===== src/rtl/kfpga_cfg_pkg.sv =====
// Shared constants for the grid configuration loader: geometry and FSM states.
package kfpga_cfg_pkg;

  localparam int WORD_WIDTH       = 32;
  localparam int COLUMNS          = 8;
  localparam int COLUMN_BITS      = 4192;
  localparam int WORDS_PER_COLUMN = COLUMN_BITS / WORD_WIDTH;
  localparam int TOTAL_WORDS      = COLUMNS * WORDS_PER_COLUMN;

  // Loader FSM encoding, kept as plain constants for compatibility with older tools.
  localparam logic [2:0] ST_IDLE  = 3'd0;
  localparam logic [2:0] ST_LOAD  = 3'd1;
  localparam logic [2:0] ST_CHECK = 3'd2;
  localparam logic [2:0] ST_DONE  = 3'd3;
  localparam logic [2:0] ST_ERROR = 3'd4;

endpackage


===== src/rtl/config_word_router.sv =====
// Registered forwarder: presents each accepted word to one column chain with a
// one-cycle shift pulse, and tracks which word/column of the frame comes next.
module config_word_router #(
  parameter int WORD_WIDTH       = 32,
  parameter int COLUMNS          = 8,
  parameter int WORDS_PER_COLUMN = 131
) (
  input  logic                  clock,
  input  logic                  reset,
  input  logic                  clear,
  input  logic                  fwd,
  input  logic [WORD_WIDTH-1:0] data,
  output logic                  last_word,
  output logic [WORD_WIDTH-1:0] cfg_word,
  output logic                  cfg_shift,
  output logic [COLUMNS-1:0]    cfg_column
);

  localparam int WIDX_W = (WORDS_PER_COLUMN > 1) ? $clog2(WORDS_PER_COLUMN) : 1;
  localparam int CIDX_W = (COLUMNS > 1) ? $clog2(COLUMNS) : 1;

  logic [WIDX_W-1:0]  word_idx_reg;
  logic [CIDX_W-1:0]  col_idx_reg;
  logic [COLUMNS-1:0] col_hot;
  logic               word_wrap;

  // One-hot decode of the current column index.
  generate
    for (genvar gi = 0; gi < COLUMNS; gi++) begin : g_col_hot
      assign col_hot[gi] = (col_idx_reg == CIDX_W'(gi));
    end
  endgenerate

  assign word_wrap = (word_idx_reg == WIDX_W'(WORDS_PER_COLUMN - 1));
  // Next accepted word is the final payload word of the frame.
  assign last_word = word_wrap && (col_idx_reg == CIDX_W'(COLUMNS - 1));

  // Forward the accepted word one cycle later and advance the word/column counters.
  always_ff @(posedge clock) begin
    if (reset) begin
      word_idx_reg <= '0;
      col_idx_reg  <= '0;
      cfg_word     <= '0;
      cfg_shift    <= 1'b0;
      cfg_column   <= '0;
    end else begin
      cfg_shift  <= fwd;
      cfg_column <= fwd ? col_hot : '0;
      if (fwd) begin
        cfg_word <= data;
      end
      if (clear) begin
        word_idx_reg <= '0;
        col_idx_reg  <= '0;
      end else if (fwd) begin
        if (word_wrap) begin
          word_idx_reg <= '0;
          col_idx_reg  <= col_idx_reg + 1'b1;
        end else begin
          word_idx_reg <= word_idx_reg + 1'b1;
        end
      end
    end
  end

endmodule


===== src/rtl/config_loader.sv =====
// Grid configuration loader: accepts a word stream, routes it to the column
// chains, verifies the trailing XOR checksum and then releases the grid reset.
module config_loader #(
  parameter int WORD_WIDTH  = kfpga_cfg_pkg::WORD_WIDTH,
  parameter int COLUMNS     = kfpga_cfg_pkg::COLUMNS,
  parameter int COLUMN_BITS = kfpga_cfg_pkg::COLUMN_BITS
) (
  input  logic                  clock,
  input  logic                  reset,
  input  logic                  start,
  input  logic                  abort,
  input  logic [WORD_WIDTH-1:0] s_data,
  input  logic                  s_valid,
  output logic                  s_ready,
  output logic [WORD_WIDTH-1:0] cfg_word,
  output logic                  cfg_shift,
  output logic [COLUMNS-1:0]    cfg_column,
  output logic                  grid_nreset,
  output logic                  busy,
  output logic                  done,
  output logic                  error
);

  import kfpga_cfg_pkg::*;

  // Derived from the geometry; deliberately not a parameter.
  localparam int WORDS_PER_COLUMN = COLUMN_BITS / WORD_WIDTH;

  logic [2:0]            state_reg;
  logic [2:0]            state_next;
  logic [WORD_WIDTH-1:0] checksum_reg;
  logic                  load_init;
  logic                  fwd;
  logic                  last_word;

  config_word_router #(
    .WORD_WIDTH       (WORD_WIDTH),
    .COLUMNS          (COLUMNS),
    .WORDS_PER_COLUMN (WORDS_PER_COLUMN)
  ) u_router (
    .clock      (clock),
    .reset      (reset),
    .clear      (load_init),
    .fwd        (fwd),
    .data       (s_data),
    .last_word  (last_word),
    .cfg_word   (cfg_word),
    .cfg_shift  (cfg_shift),
    .cfg_column (cfg_column)
  );

  // Next-state logic; abort beats start while loading, start beats abort otherwise.
  always_comb begin
    state_next = state_reg;
    load_init  = 1'b0;
    fwd        = 1'b0;
    case (state_reg)
      ST_IDLE, ST_DONE, ST_ERROR: begin
        if (start) begin
          state_next = ST_LOAD;
          load_init  = 1'b1;
        end
      end
      ST_LOAD: begin
        if (abort) begin
          state_next = ST_IDLE;
        end else if (s_valid) begin
          fwd = 1'b1;
          if (last_word) begin
            state_next = ST_CHECK;
          end
        end
      end
      ST_CHECK: begin
        if (abort) begin
          state_next = ST_IDLE;
        end else if (s_valid) begin
          state_next = (s_data == checksum_reg) ? ST_DONE : ST_ERROR;
        end
      end
      default: state_next = ST_IDLE;
    endcase
  end

  // State, running checksum and grid reset release (one cycle after reaching DONE).
  always_ff @(posedge clock) begin
    if (reset) begin
      state_reg    <= ST_IDLE;
      checksum_reg <= '0;
      grid_nreset  <= 1'b0;
    end else begin
      state_reg   <= state_next;
      grid_nreset <= (state_reg == ST_DONE) && (state_next == ST_DONE);
      if (load_init) begin
        checksum_reg <= '0;
      end else if (fwd) begin
        checksum_reg <= checksum_reg ^ s_data;
      end
    end
  end

  assign s_ready = (state_reg == ST_LOAD) || (state_reg == ST_CHECK);
  assign busy    = (state_reg == ST_LOAD) || (state_reg == ST_CHECK);
  assign done    = (state_reg == ST_DONE);
  assign error   = (state_reg == ST_ERROR);

endmodule


===== config.mk =====
export PLATFORM = asap7
export DESIGN_NAME = config_loader
export DESIGN_NICKNAME = d
export VERILOG_FILES = /design/src/rtl/kfpga_cfg_pkg.sv /design/src/rtl/config_word_router.sv /design/src/rtl/config_loader.sv
export SDC_FILE = /design/constraint.sdc
export NUM_CORES = 1
export LEC_CHECK = 0
export BUFFER_PORTS_ARGS = -buffer_cell BUFx2_ASAP7_75t_R
export CORE_MARGIN = 1
export CORE_UTILIZATION = 51
export CORNER = TC
export DETAILED_ROUTE_END_ITERATION = 12
export PLACE_DENSITY = 0.78
export SKIP_LAST_GASP = 1
export SYNTH_ARGS = -nofsm -noshare
export SYNTH_HDL_FRONTEND = slang
export SYNTH_SLANG_ARGS = --single-unit

===== constraint.sdc =====
# times in ps, capacitances in fF
create_clock -name clock -period 230 [get_ports clock]
set_input_delay 46 -clock clock [delete_from_list [all_inputs] [get_ports clock]]
set_output_delay 46 -clock clock [all_outputs]
set_load 0.5 [all_outputs]

==> out/qor.yml, run 1 <==
clk_pin_slew_ps: 25
reg2reg_from: "state_reg[0]$_SDFF_PP0_"
dp.cells: 662
violations: "setup timing"
rsz0062_at_grt: "true"
dpl.hpwl_um: 879
cp_top_family: "buffers and inverters"
max_stage_delay_ps: 62
port_buffers: 82
layout.nets: 670
max-slew-margin-rel_pct: 85.3
drc: 0
skew_ps: 3.71
worstMarginPinSlew_ps: 47.0
htreeDepth: 3
die_h_um: 12.8
timing.final.crit_period_ps: 279
holdWs_ps: 15.7
status: "finished, violations left"
max_cap_violations: 0
setup_viol: 90
grt_max_degree: 23
coreArea_um2: 114
yosysTopAreaCell: "DFFHQNx1"
grt_first_pass_wirelength_mm: 2.03
ant_nets: 0
fill_cells: 527
ios: 83
leakagePower_nw: 96.0
cts_hold_buffers: 0
worst_path_most_repeated_cell: "BUFx3"
post_drt_wl_per_cell_um: 1.87
cp_num_buf_inv: 4
hold_viol: 0
row_count: 39
stdcell_count: 714
final_common_cell: "BUFx3"
cts_root_buf: "BUFx4"
worstHoldStart: "start"
hold_path.class: "in -> reg"
clk_path_buf_depth: 2
pre_cts_slack_ps: -47.2
synth_warnings: 1
async_flop_share_pct: 0
ys_seq_area_share_pct: 42.9
grt_pass1_vias: 4458
dr.pass1.iters: 4
postSynthNetCount: 476
critPathKind: "reg -> out"
drt_iter0_markers: 75
fin_ws_ps: -49.2
synth_top_area_share_pct: 42.9
start_kind: "flip-flop"
synthFlopType: "DFFHQNx1"
fmax_mhz: 3580
cts_buffers: 9
synth_area_per_cell_um2: 0.136
die_area_um2: 165
vias: 4755
worstPathCellList: "INVx1 > BUFx3 > AND3x1 > BUFx3 > BUFx3"
cts.sinks: 88
post-route-period-util_pct: 121
clk_latency_ps: 64
synth_area_um2: 59.8
ys_top_cells_by_area: "DFFHQNx1, OA211x2, AOI21x1"
worstPathRequired_ps: 184
layout-drive-gt1-share_pct: 57.9
final_cell_mix: "BUFx3, DFFHQNx1, BUFx2"
crit_path_end_kind: "primary output"
critPathArrivalTime_ps: 233
grt-ovfl-total: 0
tns_ps: -2669
pwr_density_cell_mw_per_mm2: 10300
regArea_um2: 25.7
cts_tree: "done"
finalMaxSlewViolations: 0
multi_input_area_um2: 30.6
grt.total_usage_pct: 9.49
synth_cell_types: 29
crit_start: "state_reg[0]$_SDFF_PP0_"
wirelength_mm: 1.34
antennaDiodeCount: 0
synth-seq-cells: 88
vdd.ir_drop.worst_uv: 5990
postSynthCellCount: 439
die_w_um: 12.8
syn_to_final_growth_pct: 38.4
routabilityCongestion: 0.531
initial_core_util_pct: 52.6
vias_per_cell: 6.66
crit_slowest_cell: "DFFHQNx1"
fin_util_pct: 72.8
crit_fanout: 3
[cells by family (layout without fill, tap and decap cells)]
group                  count (synthesis)  after routing  share of synthesized area, %
AND/OR/NAND/NOR                      125            126                          19.5
AO/OA/AOI/OAI                        109            109                          20.4
flip-flops                            88             88                          42.9
buffers and inverters                 81            277                          7.26
XOR/XNOR                              36             36                          9.99
[path summary, 6_finish.rpt]
path                                                 to  slack (ps)  depth (start not counted)
setup / recovery                                   done         -49                          5
hold / removal                  state_reg[2]$_SDFF_PP0_          16                          3
setup reg to reg           checksum_reg[4]$_SDFFE_PP0P_         -44                          8
hold reg to reg   u_router.word_idx_reg[1]$_SDFFE_PP0P_          70                          2
[worst reg2reg max path: stages (launching register included)]
cell and delay, ps:
DFFHQNx1 62, INVx1 19, BUFx3 21, AND5x2 45, BUFx6f 28, BUFx3 24
BUFx12f 18, AND3x1 25, OA21x2 21
[cell usage after synthesis, types with 2 or more instances]
cell	n
AND5x1	2
AND3x2	2
BUFx2	23
AND3x1	42
OA211x2	35
XNOR2x2	21
DFFHQNx1	88
OR3x1	5
NOR2x1	3
AOI21x1	32
OAI21x1	4
AND2x2	5
OR4x1	6
NAND2x1	5
INVx1	53
OR2x2	35
XNOR2x1	14
INVx2	3
BUFx3	2
NAND2x2	2
OA21x2	35
AND4x1	10
OR5x1	6
[per-stage QoR]
| stage | instance area (µm²) | total power, mW |
|---|---|---|
| after CTS | 78.0 | 0.838 |
| final | 82.8 | 0.852 |
| after global routing | 82.8 | 0.872 |
| after global placement | 74.7 | 0.601 |
| after detailed placement | 74.7 | 0.602 |
| after floorplan | 60.2 | 0.548 |
[power by group]
group | internal [mW] | switching, mW
Combinational | 0.0784 | 0.0590
Sequential | 0.465 | 0.00421
Clock | 0.103 | 0.143
Total | 0.646 | 0.206
[routing by layer]
metal / vias to the layer above / global-route usage, % / routed length [µm]
M7: - / 0 / 0
M6: 0 / 0 / 0
M5: 0 / 3.54 / 40
M4: 49 / 3.11 / 151
M3: 308 / 19.0 / 672
M2: 2540 / 20.8 / 474
M1: 1858 / - / -
[cell type report]
| cell class | instances | area share (%) |
|---|---|---|
| multi-input combinational | 271 | 37.0 |
| clock buffer | 14 | 1.71 |
| inverter | 56 | 3.01 |
| tap | 78 | 2.75 |
| timing repair buffer | 207 | 24.5 |
| sequential | 88 | 31.0 |
[timing repair]
item	CTS	global route
setup buffers	7	19
gates cloned	5	10
resized for setup	31	40
pin swaps	16	43
setup endpoints to repair	88	91
(Power assumes the default switching activity.)
==> inputs of run 2 (changes only) <==
Settings changed: PLACE_DENSITY 0.78 to 0.79.
==> out/qor.yml, run 2 (synthesis gave the netlist of run 1 again) <==
crit_path_end_kind: "flip-flop"
critPathArrivalTime_ps: 336  # +103 ps
die_w_um: 12.8  # unchanged
routabilityCongestion: 0.526  # -0.96%
grt_max_degree: 21  # -8.7%
critPathKind: "reg -> reg"
dp.cells: 657  # -0.76%
drc: 0  # unchanged
status: "finished, violations left"
cts_root_buf: "BUFx4"
cts_buffers: 9  # unchanged
clk_pin_slew_ps: 27  # +2 ps
final_cell_mix: "DFFHQNx1, BUFx3, BUFx2"
layout.nets: 661  # -1.3%
antennaDiodeCount: 0  # unchanged
vias_per_cell: 6.65  # -0.18%
coreArea_um2: 114  # unchanged
timing.final.crit_period_ps: 274  # -5.05 ps
vias: 4700  # -1.2%
drt_iter0_markers: 90  # +20%
clk_path_buf_depth: 2  # unchanged
ios: 83  # unchanged
cts_tree: "done"
rsz0062_at_grt: "true"
layout-drive-gt1-share_pct: 57.2  # -0.63 points
crit_fanout: 8  # +5
grt_pass1_vias: 4613  # +3.5%
hold_path.class: "in -> reg"
pwr_density_cell_mw_per_mm2: 10800  # +5.0%
initial_core_util_pct: 52.6  # unchanged
post-route-period-util_pct: 119  # -2.2 points
ff2ff_setup_slack_ps: -44  # about the same
die_h_um: 12.8  # unchanged
setup_viol: 90  # unchanged
leakagePower_nw: 95.6  # -0.36%
violations: "setup timing"
syn_to_final_growth_pct: 37.8
htreeDepth: 3  # unchanged
row_count: 39  # unchanged
wirelength_mm: 1.41  # +5.5%
grt_first_pass_wirelength_mm: 2.22  # +9.5%
grt-ovfl-total: 0  # unchanged
dr.pass1.iters: 3  # -1
die_area_um2: 165  # unchanged
port_buffers: 82  # unchanged
max_cap_violations: 0  # unchanged
holdWs_ps: 12.8  # -2.84 ps
hold_viol: 0  # unchanged
max-slew-margin-rel_pct: 84.7  # -0.55 points
final_common_cell: "DFFHQNx1"
worstPathRequired_ps: 292  # +108 ps
fmax_mhz: 3650  # +1.8%
skew_ps: 4.30  # +0.596 ps
ant_nets: 0  # unchanged
finalMaxSlewViolations: 0  # unchanged
fin_ws_ps: -44.1  # +5.05 ps
stdcell_count: 707  # -0.98%
post_drt_wl_per_cell_um: 2.00  # +6.6%
worstMarginPinSlew_ps: 48.8  # +1.77 ps
grt.total_usage_pct: 10.6  # +1.1 points
cts.sinks: 88  # unchanged
clk_latency_ps: 65  # about the same
start_kind: "flip-flop"
vdd.ir_drop.worst_uv: 6140  # +2.5%
fin_util_pct: 72.5  # -0.28 points
dpl.hpwl_um: 888  # +0.94%
[run 2: cell types whose count changed in the layout (fill, tap and decap cells not counted), sizes merged]
cell / before / now
INV: 56 / 59
BUF: 221 / 211
[run 2: routing by layer]
metal / vias to the layer above / global-route usage (%) / part of all wire [%] / routed length (µm)
M5: 0 / 3.54 / 3.5 / 50
M7: - / 0 / 0 / 0
M6: 0 / 0 / 0 / 0
M4: 52 / 3.50 / 10 / 143
M2: 2523 / 22.5 / 36 / 502
M1: 1844 / - / - / -
M3: 281 / 21.9 / 51 / 714
[run 2: final cells by class]
class / instances / area [µm²]
clock buffers: 13 / 1.56
flip-flops and latches: 88 / 25.7
well taps: 78 / 2.27
clock inverters: 3 / 0.248
inverters: 56 / 2.51
fillers: 516 / 31.2
multi-input cells: 271 / 30.6
repair buffers: 198 / 19.6
[run 2: path summary, 6_finish.rpt]
kind,startpoint,end,cells after the start
max reg2reg,state_reg[0]$_SDFF_PP0_,u_router.cfg_word[19]$_SDFFE_PP0P_,6
min,start,state_reg[2]$_SDFF_PP0_,3
min reg2reg,u_router.word_idx_reg[1]$_SDFFE_PP0P_,u_router.word_idx_reg[1]$_SDFFE_PP0P_,2
max,state_reg[0]$_SDFF_PP0_,u_router.cfg_word[19]$_SDFFE_PP0P_,6
[run 2: repair_timing]
action / in CTS / in global routing
setup endpoints to repair: 90 / 91
hold buffers: 0 / 0
pin swaps: 31 / 34
cloned: 15 / 1
gates resized for setup: 59 / 11
setup buffers: 13 / 5
[run 2: where the power goes]
group          switching (mW)  internal, mW
Clock                   0.159         0.129
Combinational          0.0586        0.0755
Sequential            0.00445         0.464
Total                   0.222         0.669
[run 2: worst max-delay path: stages, from the launching register on]
cell,delay (ps)
DFFHQNx1,70
BUFx3,28
OR5x1,52
BUFx6f,34
BUFx12f,23
OR2x2,22
OA211x2,36
[run 2: metrics by stage]
stage | setup WS [ps] | setup TNS, ps | power (mW) | cell area, µm²
2_1_floorplan | -36.1 | -1513 | 0.548 | 60.2
3_3_place_gp | -45.1 | -2054 | 0.599 | 74.3
3_5_place_dp | -47.2 | -2145 | 0.601 | 74.3
4_1_cts | -37.3 | -2565 | 0.887 | 81.3
5_1_grt | -48.3 | -3555 | 0.912 | 82.5
6_report | -44.1 | -3231 | 0.891 | 82.5
==> inputs of run 3 (changes only) <==
Settings changed: SYNTH_HIERARCHICAL from default to 1, SYNTH_MINIMUM_KEEP_SIZE from default to 0.
==> out/qor.yml, run 3 <==
status: "finished, violations left"
violations: "setup timing"
initial_core_util_pct: 51.8  # -0.86 points
reg2reg_from: "state_reg[0]$_SDFF_PP0_"
postSynthCellCount: 445  # +1.4%
htreeDepth: 3  # unchanged
power_frac_seq_pct: 50.1  # -2.5 points
pwr-share-clk_pct: 33.6  # +1.3 points
pwr-share-comb_pct: 16.3  # +1.2 points
m2_length_um: 498  # -0.80%
max_cap_violations: 0  # unchanged
worstPathRequired_ps: 184  # -108 ps
coreArea_um2: 117  # +3.1%
final_cell_mix: "DFFHQNx1, BUFx3, BUFx2"
worstMarginPinSlew_ps: 74.3  # +25.5 ps
crit_fanout: 2  # -6
hold_depth: 3  # unchanged
ff2ff_setup_slack_ps: -54  # -10 ps
fin_util_pct: 73.6  # +1.1 points
clk_latency_ps: 66  # about the same
grt-ovfl-total: 0  # unchanged
crit_path_end_kind: "primary output"
synth.most_common_cell: "DFFHQNx1"
syn_to_final_growth_pct: 42.3
port_buffers: 82  # unchanged
cp_top_family: "buffers and inverters"
placed_area_um2: 74.1  # -0.18%
cp_num_buf_inv: 4  # +1
yosysTopAreaCell: "DFFHQNx1"
routabilityCongestion: 0.541  # +2.8%
ios: 83  # unchanged
post-route-period-util_pct: 125  # +6.2 points
hold_viol: 0  # unchanged
row_count: 40  # +2.6%
crit_slowest_cell: "DFFHQNx1"
max-slew-margin-rel_pct: 76.8  # -8.0 points
dr_wl_m4_um: 136  # -4.9%
pwr_density_cell_mw_per_mm2: 11000  # +1.6%
cts_buffers: 9  # unchanged
grt_pass1_vias: 4639  # +0.56%
switching_share_pct: 24.9  # -0.037 points
finalMaxSlewViolations: 0  # unchanged
start_kind: "flip-flop"
worst_path_most_repeated_cell: "BUFx3"
synth-seq-cells: 88  # unchanged
clk_pin_slew_ps: 26  # -2 ps
final_common_cell: "DFFHQNx1"
grt.total_usage_pct: 9.64  # -0.92 points
wirelength_mm: 1.47  # +4.3%
hold_path.class: "in -> reg"
crit_start: "state_reg[1]$_SDFF_PP0_"
fin_ws_ps: -58.3  # -14.2 ps
cts.sinks: 88  # unchanged
grt_max_degree: 51  # +140%
synth_cell_types: 32  # +10%
clk_path_buf_depth: 2  # unchanged
ys_seq_area_share_pct: 42.3  # -0.59 points
reg2regPathDepth: 7  # +1
internal_power_mw: 0.712  # +6.4%
postSynthNetCount: 482  # +1.3%
layout.nets: 671  # +1.5%
worstHoldStart: "start"
cts_tree: "done"
antennaDiodeCount: 0  # unchanged
reg2reg_to: "u_router/word_idx_reg[3]$_SDFFE_PP0P_"
max_stage_delay_ps: 59  # -11 ps
timing.final.crit_period_ps: 288  # +14.2 ps
dr_wl_m3_um: 767  # +7.4%
pre_cts_slack_ps: -52.3  # -5.15 ps
min_to: "state_reg[2]$_SDFF_PP0_"
die_h_um: 12.9  # +0.58%
rsz0062_at_grt: "true"
synth_area_per_cell_um2: 0.136  # about the same
vdd.ir_drop.worst_uv: 6180  # +0.78%
die_area_um2: 167  # +1.2%
fmax_mhz: 3470  # -4.9%
ys_top_cells_by_area: "DFFHQNx1, AOI21x1, AND3x1"
worstPathCellList: "BUFx3 > INVx2 > BUFx3 > AND3x4 > AO21x1 > BUFx3"
postLayoutCellArea_um2: 86.3  # +4.6%
layout-drive-gt1-share_pct: 54.1  # -3.1 points
drt_iter0_markers: 124  # +38%
drc: 0  # unchanged
power.switching_mw: 0.236  # +6.2%
critPathKind: "reg -> out"
dr.pass1.iters: 3  # unchanged
critPathArrivalTime_ps: 242  # -94 ps
synth_area_um2: 60.7  # +1.4%
grt_first_pass_wirelength_mm: 2.06  # -7.2%
synth_top_area_share_pct: 42.3  # -0.59 points
dpl.hpwl_um: 870  # -2.0%
ant_nets: 0  # unchanged
synth_warnings: 33  # +32
synthFlopType: "DFFHQNx1"
power_mw: 0.948  # +6.4%
netlist_top_cells_count: "DFFHQNx1, INVx1, AND3x1"
vias_per_cell: 6.76  # +1.7%
die_w_um: 12.9  # +0.58%
setup_viol: 91  # +1.1%
leakagePower_nw: 99.6  # +4.2%
vias: 4862  # +3.4%
post_drt_wl_per_cell_um: 2.05  # +2.6%
fill_cells: 443  # -14%
skew_ps: 4.76  # +0.460 ps
async_flop_share_pct: 0  # unchanged
cts_root_buf: "BUFx4"
==> run 3: per-stage QoR <==
stage	TNS (ps)	hold WS, ps	cells
floorplan	-4095	54.4	445
global placement	-2825	55.9	662
detailed placement	-3259	56.6	662
CTS	-2452	9.61	700
global route	-3417	10.8	719
finish	-2959	13.7	719
==> run 3: worst max-delay path by stage <==
stage,end,cells after the start
after floorplan,u_router/word_idx_reg[3]$_SDFFE_PP0P_,10
after global placement,u_router/word_idx_reg[3]$_SDFFE_PP0P_,7
after detailed placement,u_router/word_idx_reg[3]$_SDFFE_PP0P_,7
after CTS,busy,6
after global routing,s_ready,6
final,busy,6
==> run 3: metal layers <==
metal	vias to the layer above	track usage (%)	part of all wire, %
M1	1853	-	-
M2	2596	19.6	34
M3	332	20.5	52
M4	81	2.41	9.2
M5	0	4.50	4.8
M6	0	0	0
M7	-	0	0
==> run 3: kinds of logic after synthesis <==
group	Yosys count	share of synthesized area (%)
compound gates	114	20.9
flops	88	42.3
simple gates	128	19.7
xor+xnor	34	9.52
buf+inv	81	7.55
==> run 3: power by group through the flow <==
stage                     sequential, mW  combinational (mW)  clock (mW)
final                              0.475               0.154       0.318
after global routing               0.475               0.160       0.334
after CTS                          0.473               0.133       0.316
after detailed placement           0.493               0.118           0
after global placement             0.492               0.116           0
after floorplan                    0.493              0.0665           0
==> run 3: timing repair <==
action / in CTS / in global routing
cloned: 5 / 8
pin swaps: 23 / 61
setup endpoints to repair: 91 / 90
setup buffers: 18 / 13
hold buffers: 0 / 0
gates resized for setup: 56 / 64
==> run 3: cell type report <==
type | instances | area, µm² | share of cell area [%]
clock inverters | 3 | 0.219 | 0.253
repair buffers | 201 | 20.8 | 24.1
inverters | 58 | 2.62 | 3.04
well taps | 80 | 2.33 | 2.70
clock buffers | 13 | 1.84 | 2.13
flip-flops and latches | 88 | 25.7 | 29.7
multi-input cells | 276 | 32.8 | 38.0
==> run 3: worst register-to-register path: stages, from the launching register on <==
cell	delay (ps)
DFFHQNx1	61
INVx2	16
AND2x4	22
AND4x2	43
INVx5	17
OR4x2	55
XOR2x2	40
AND2x2	20
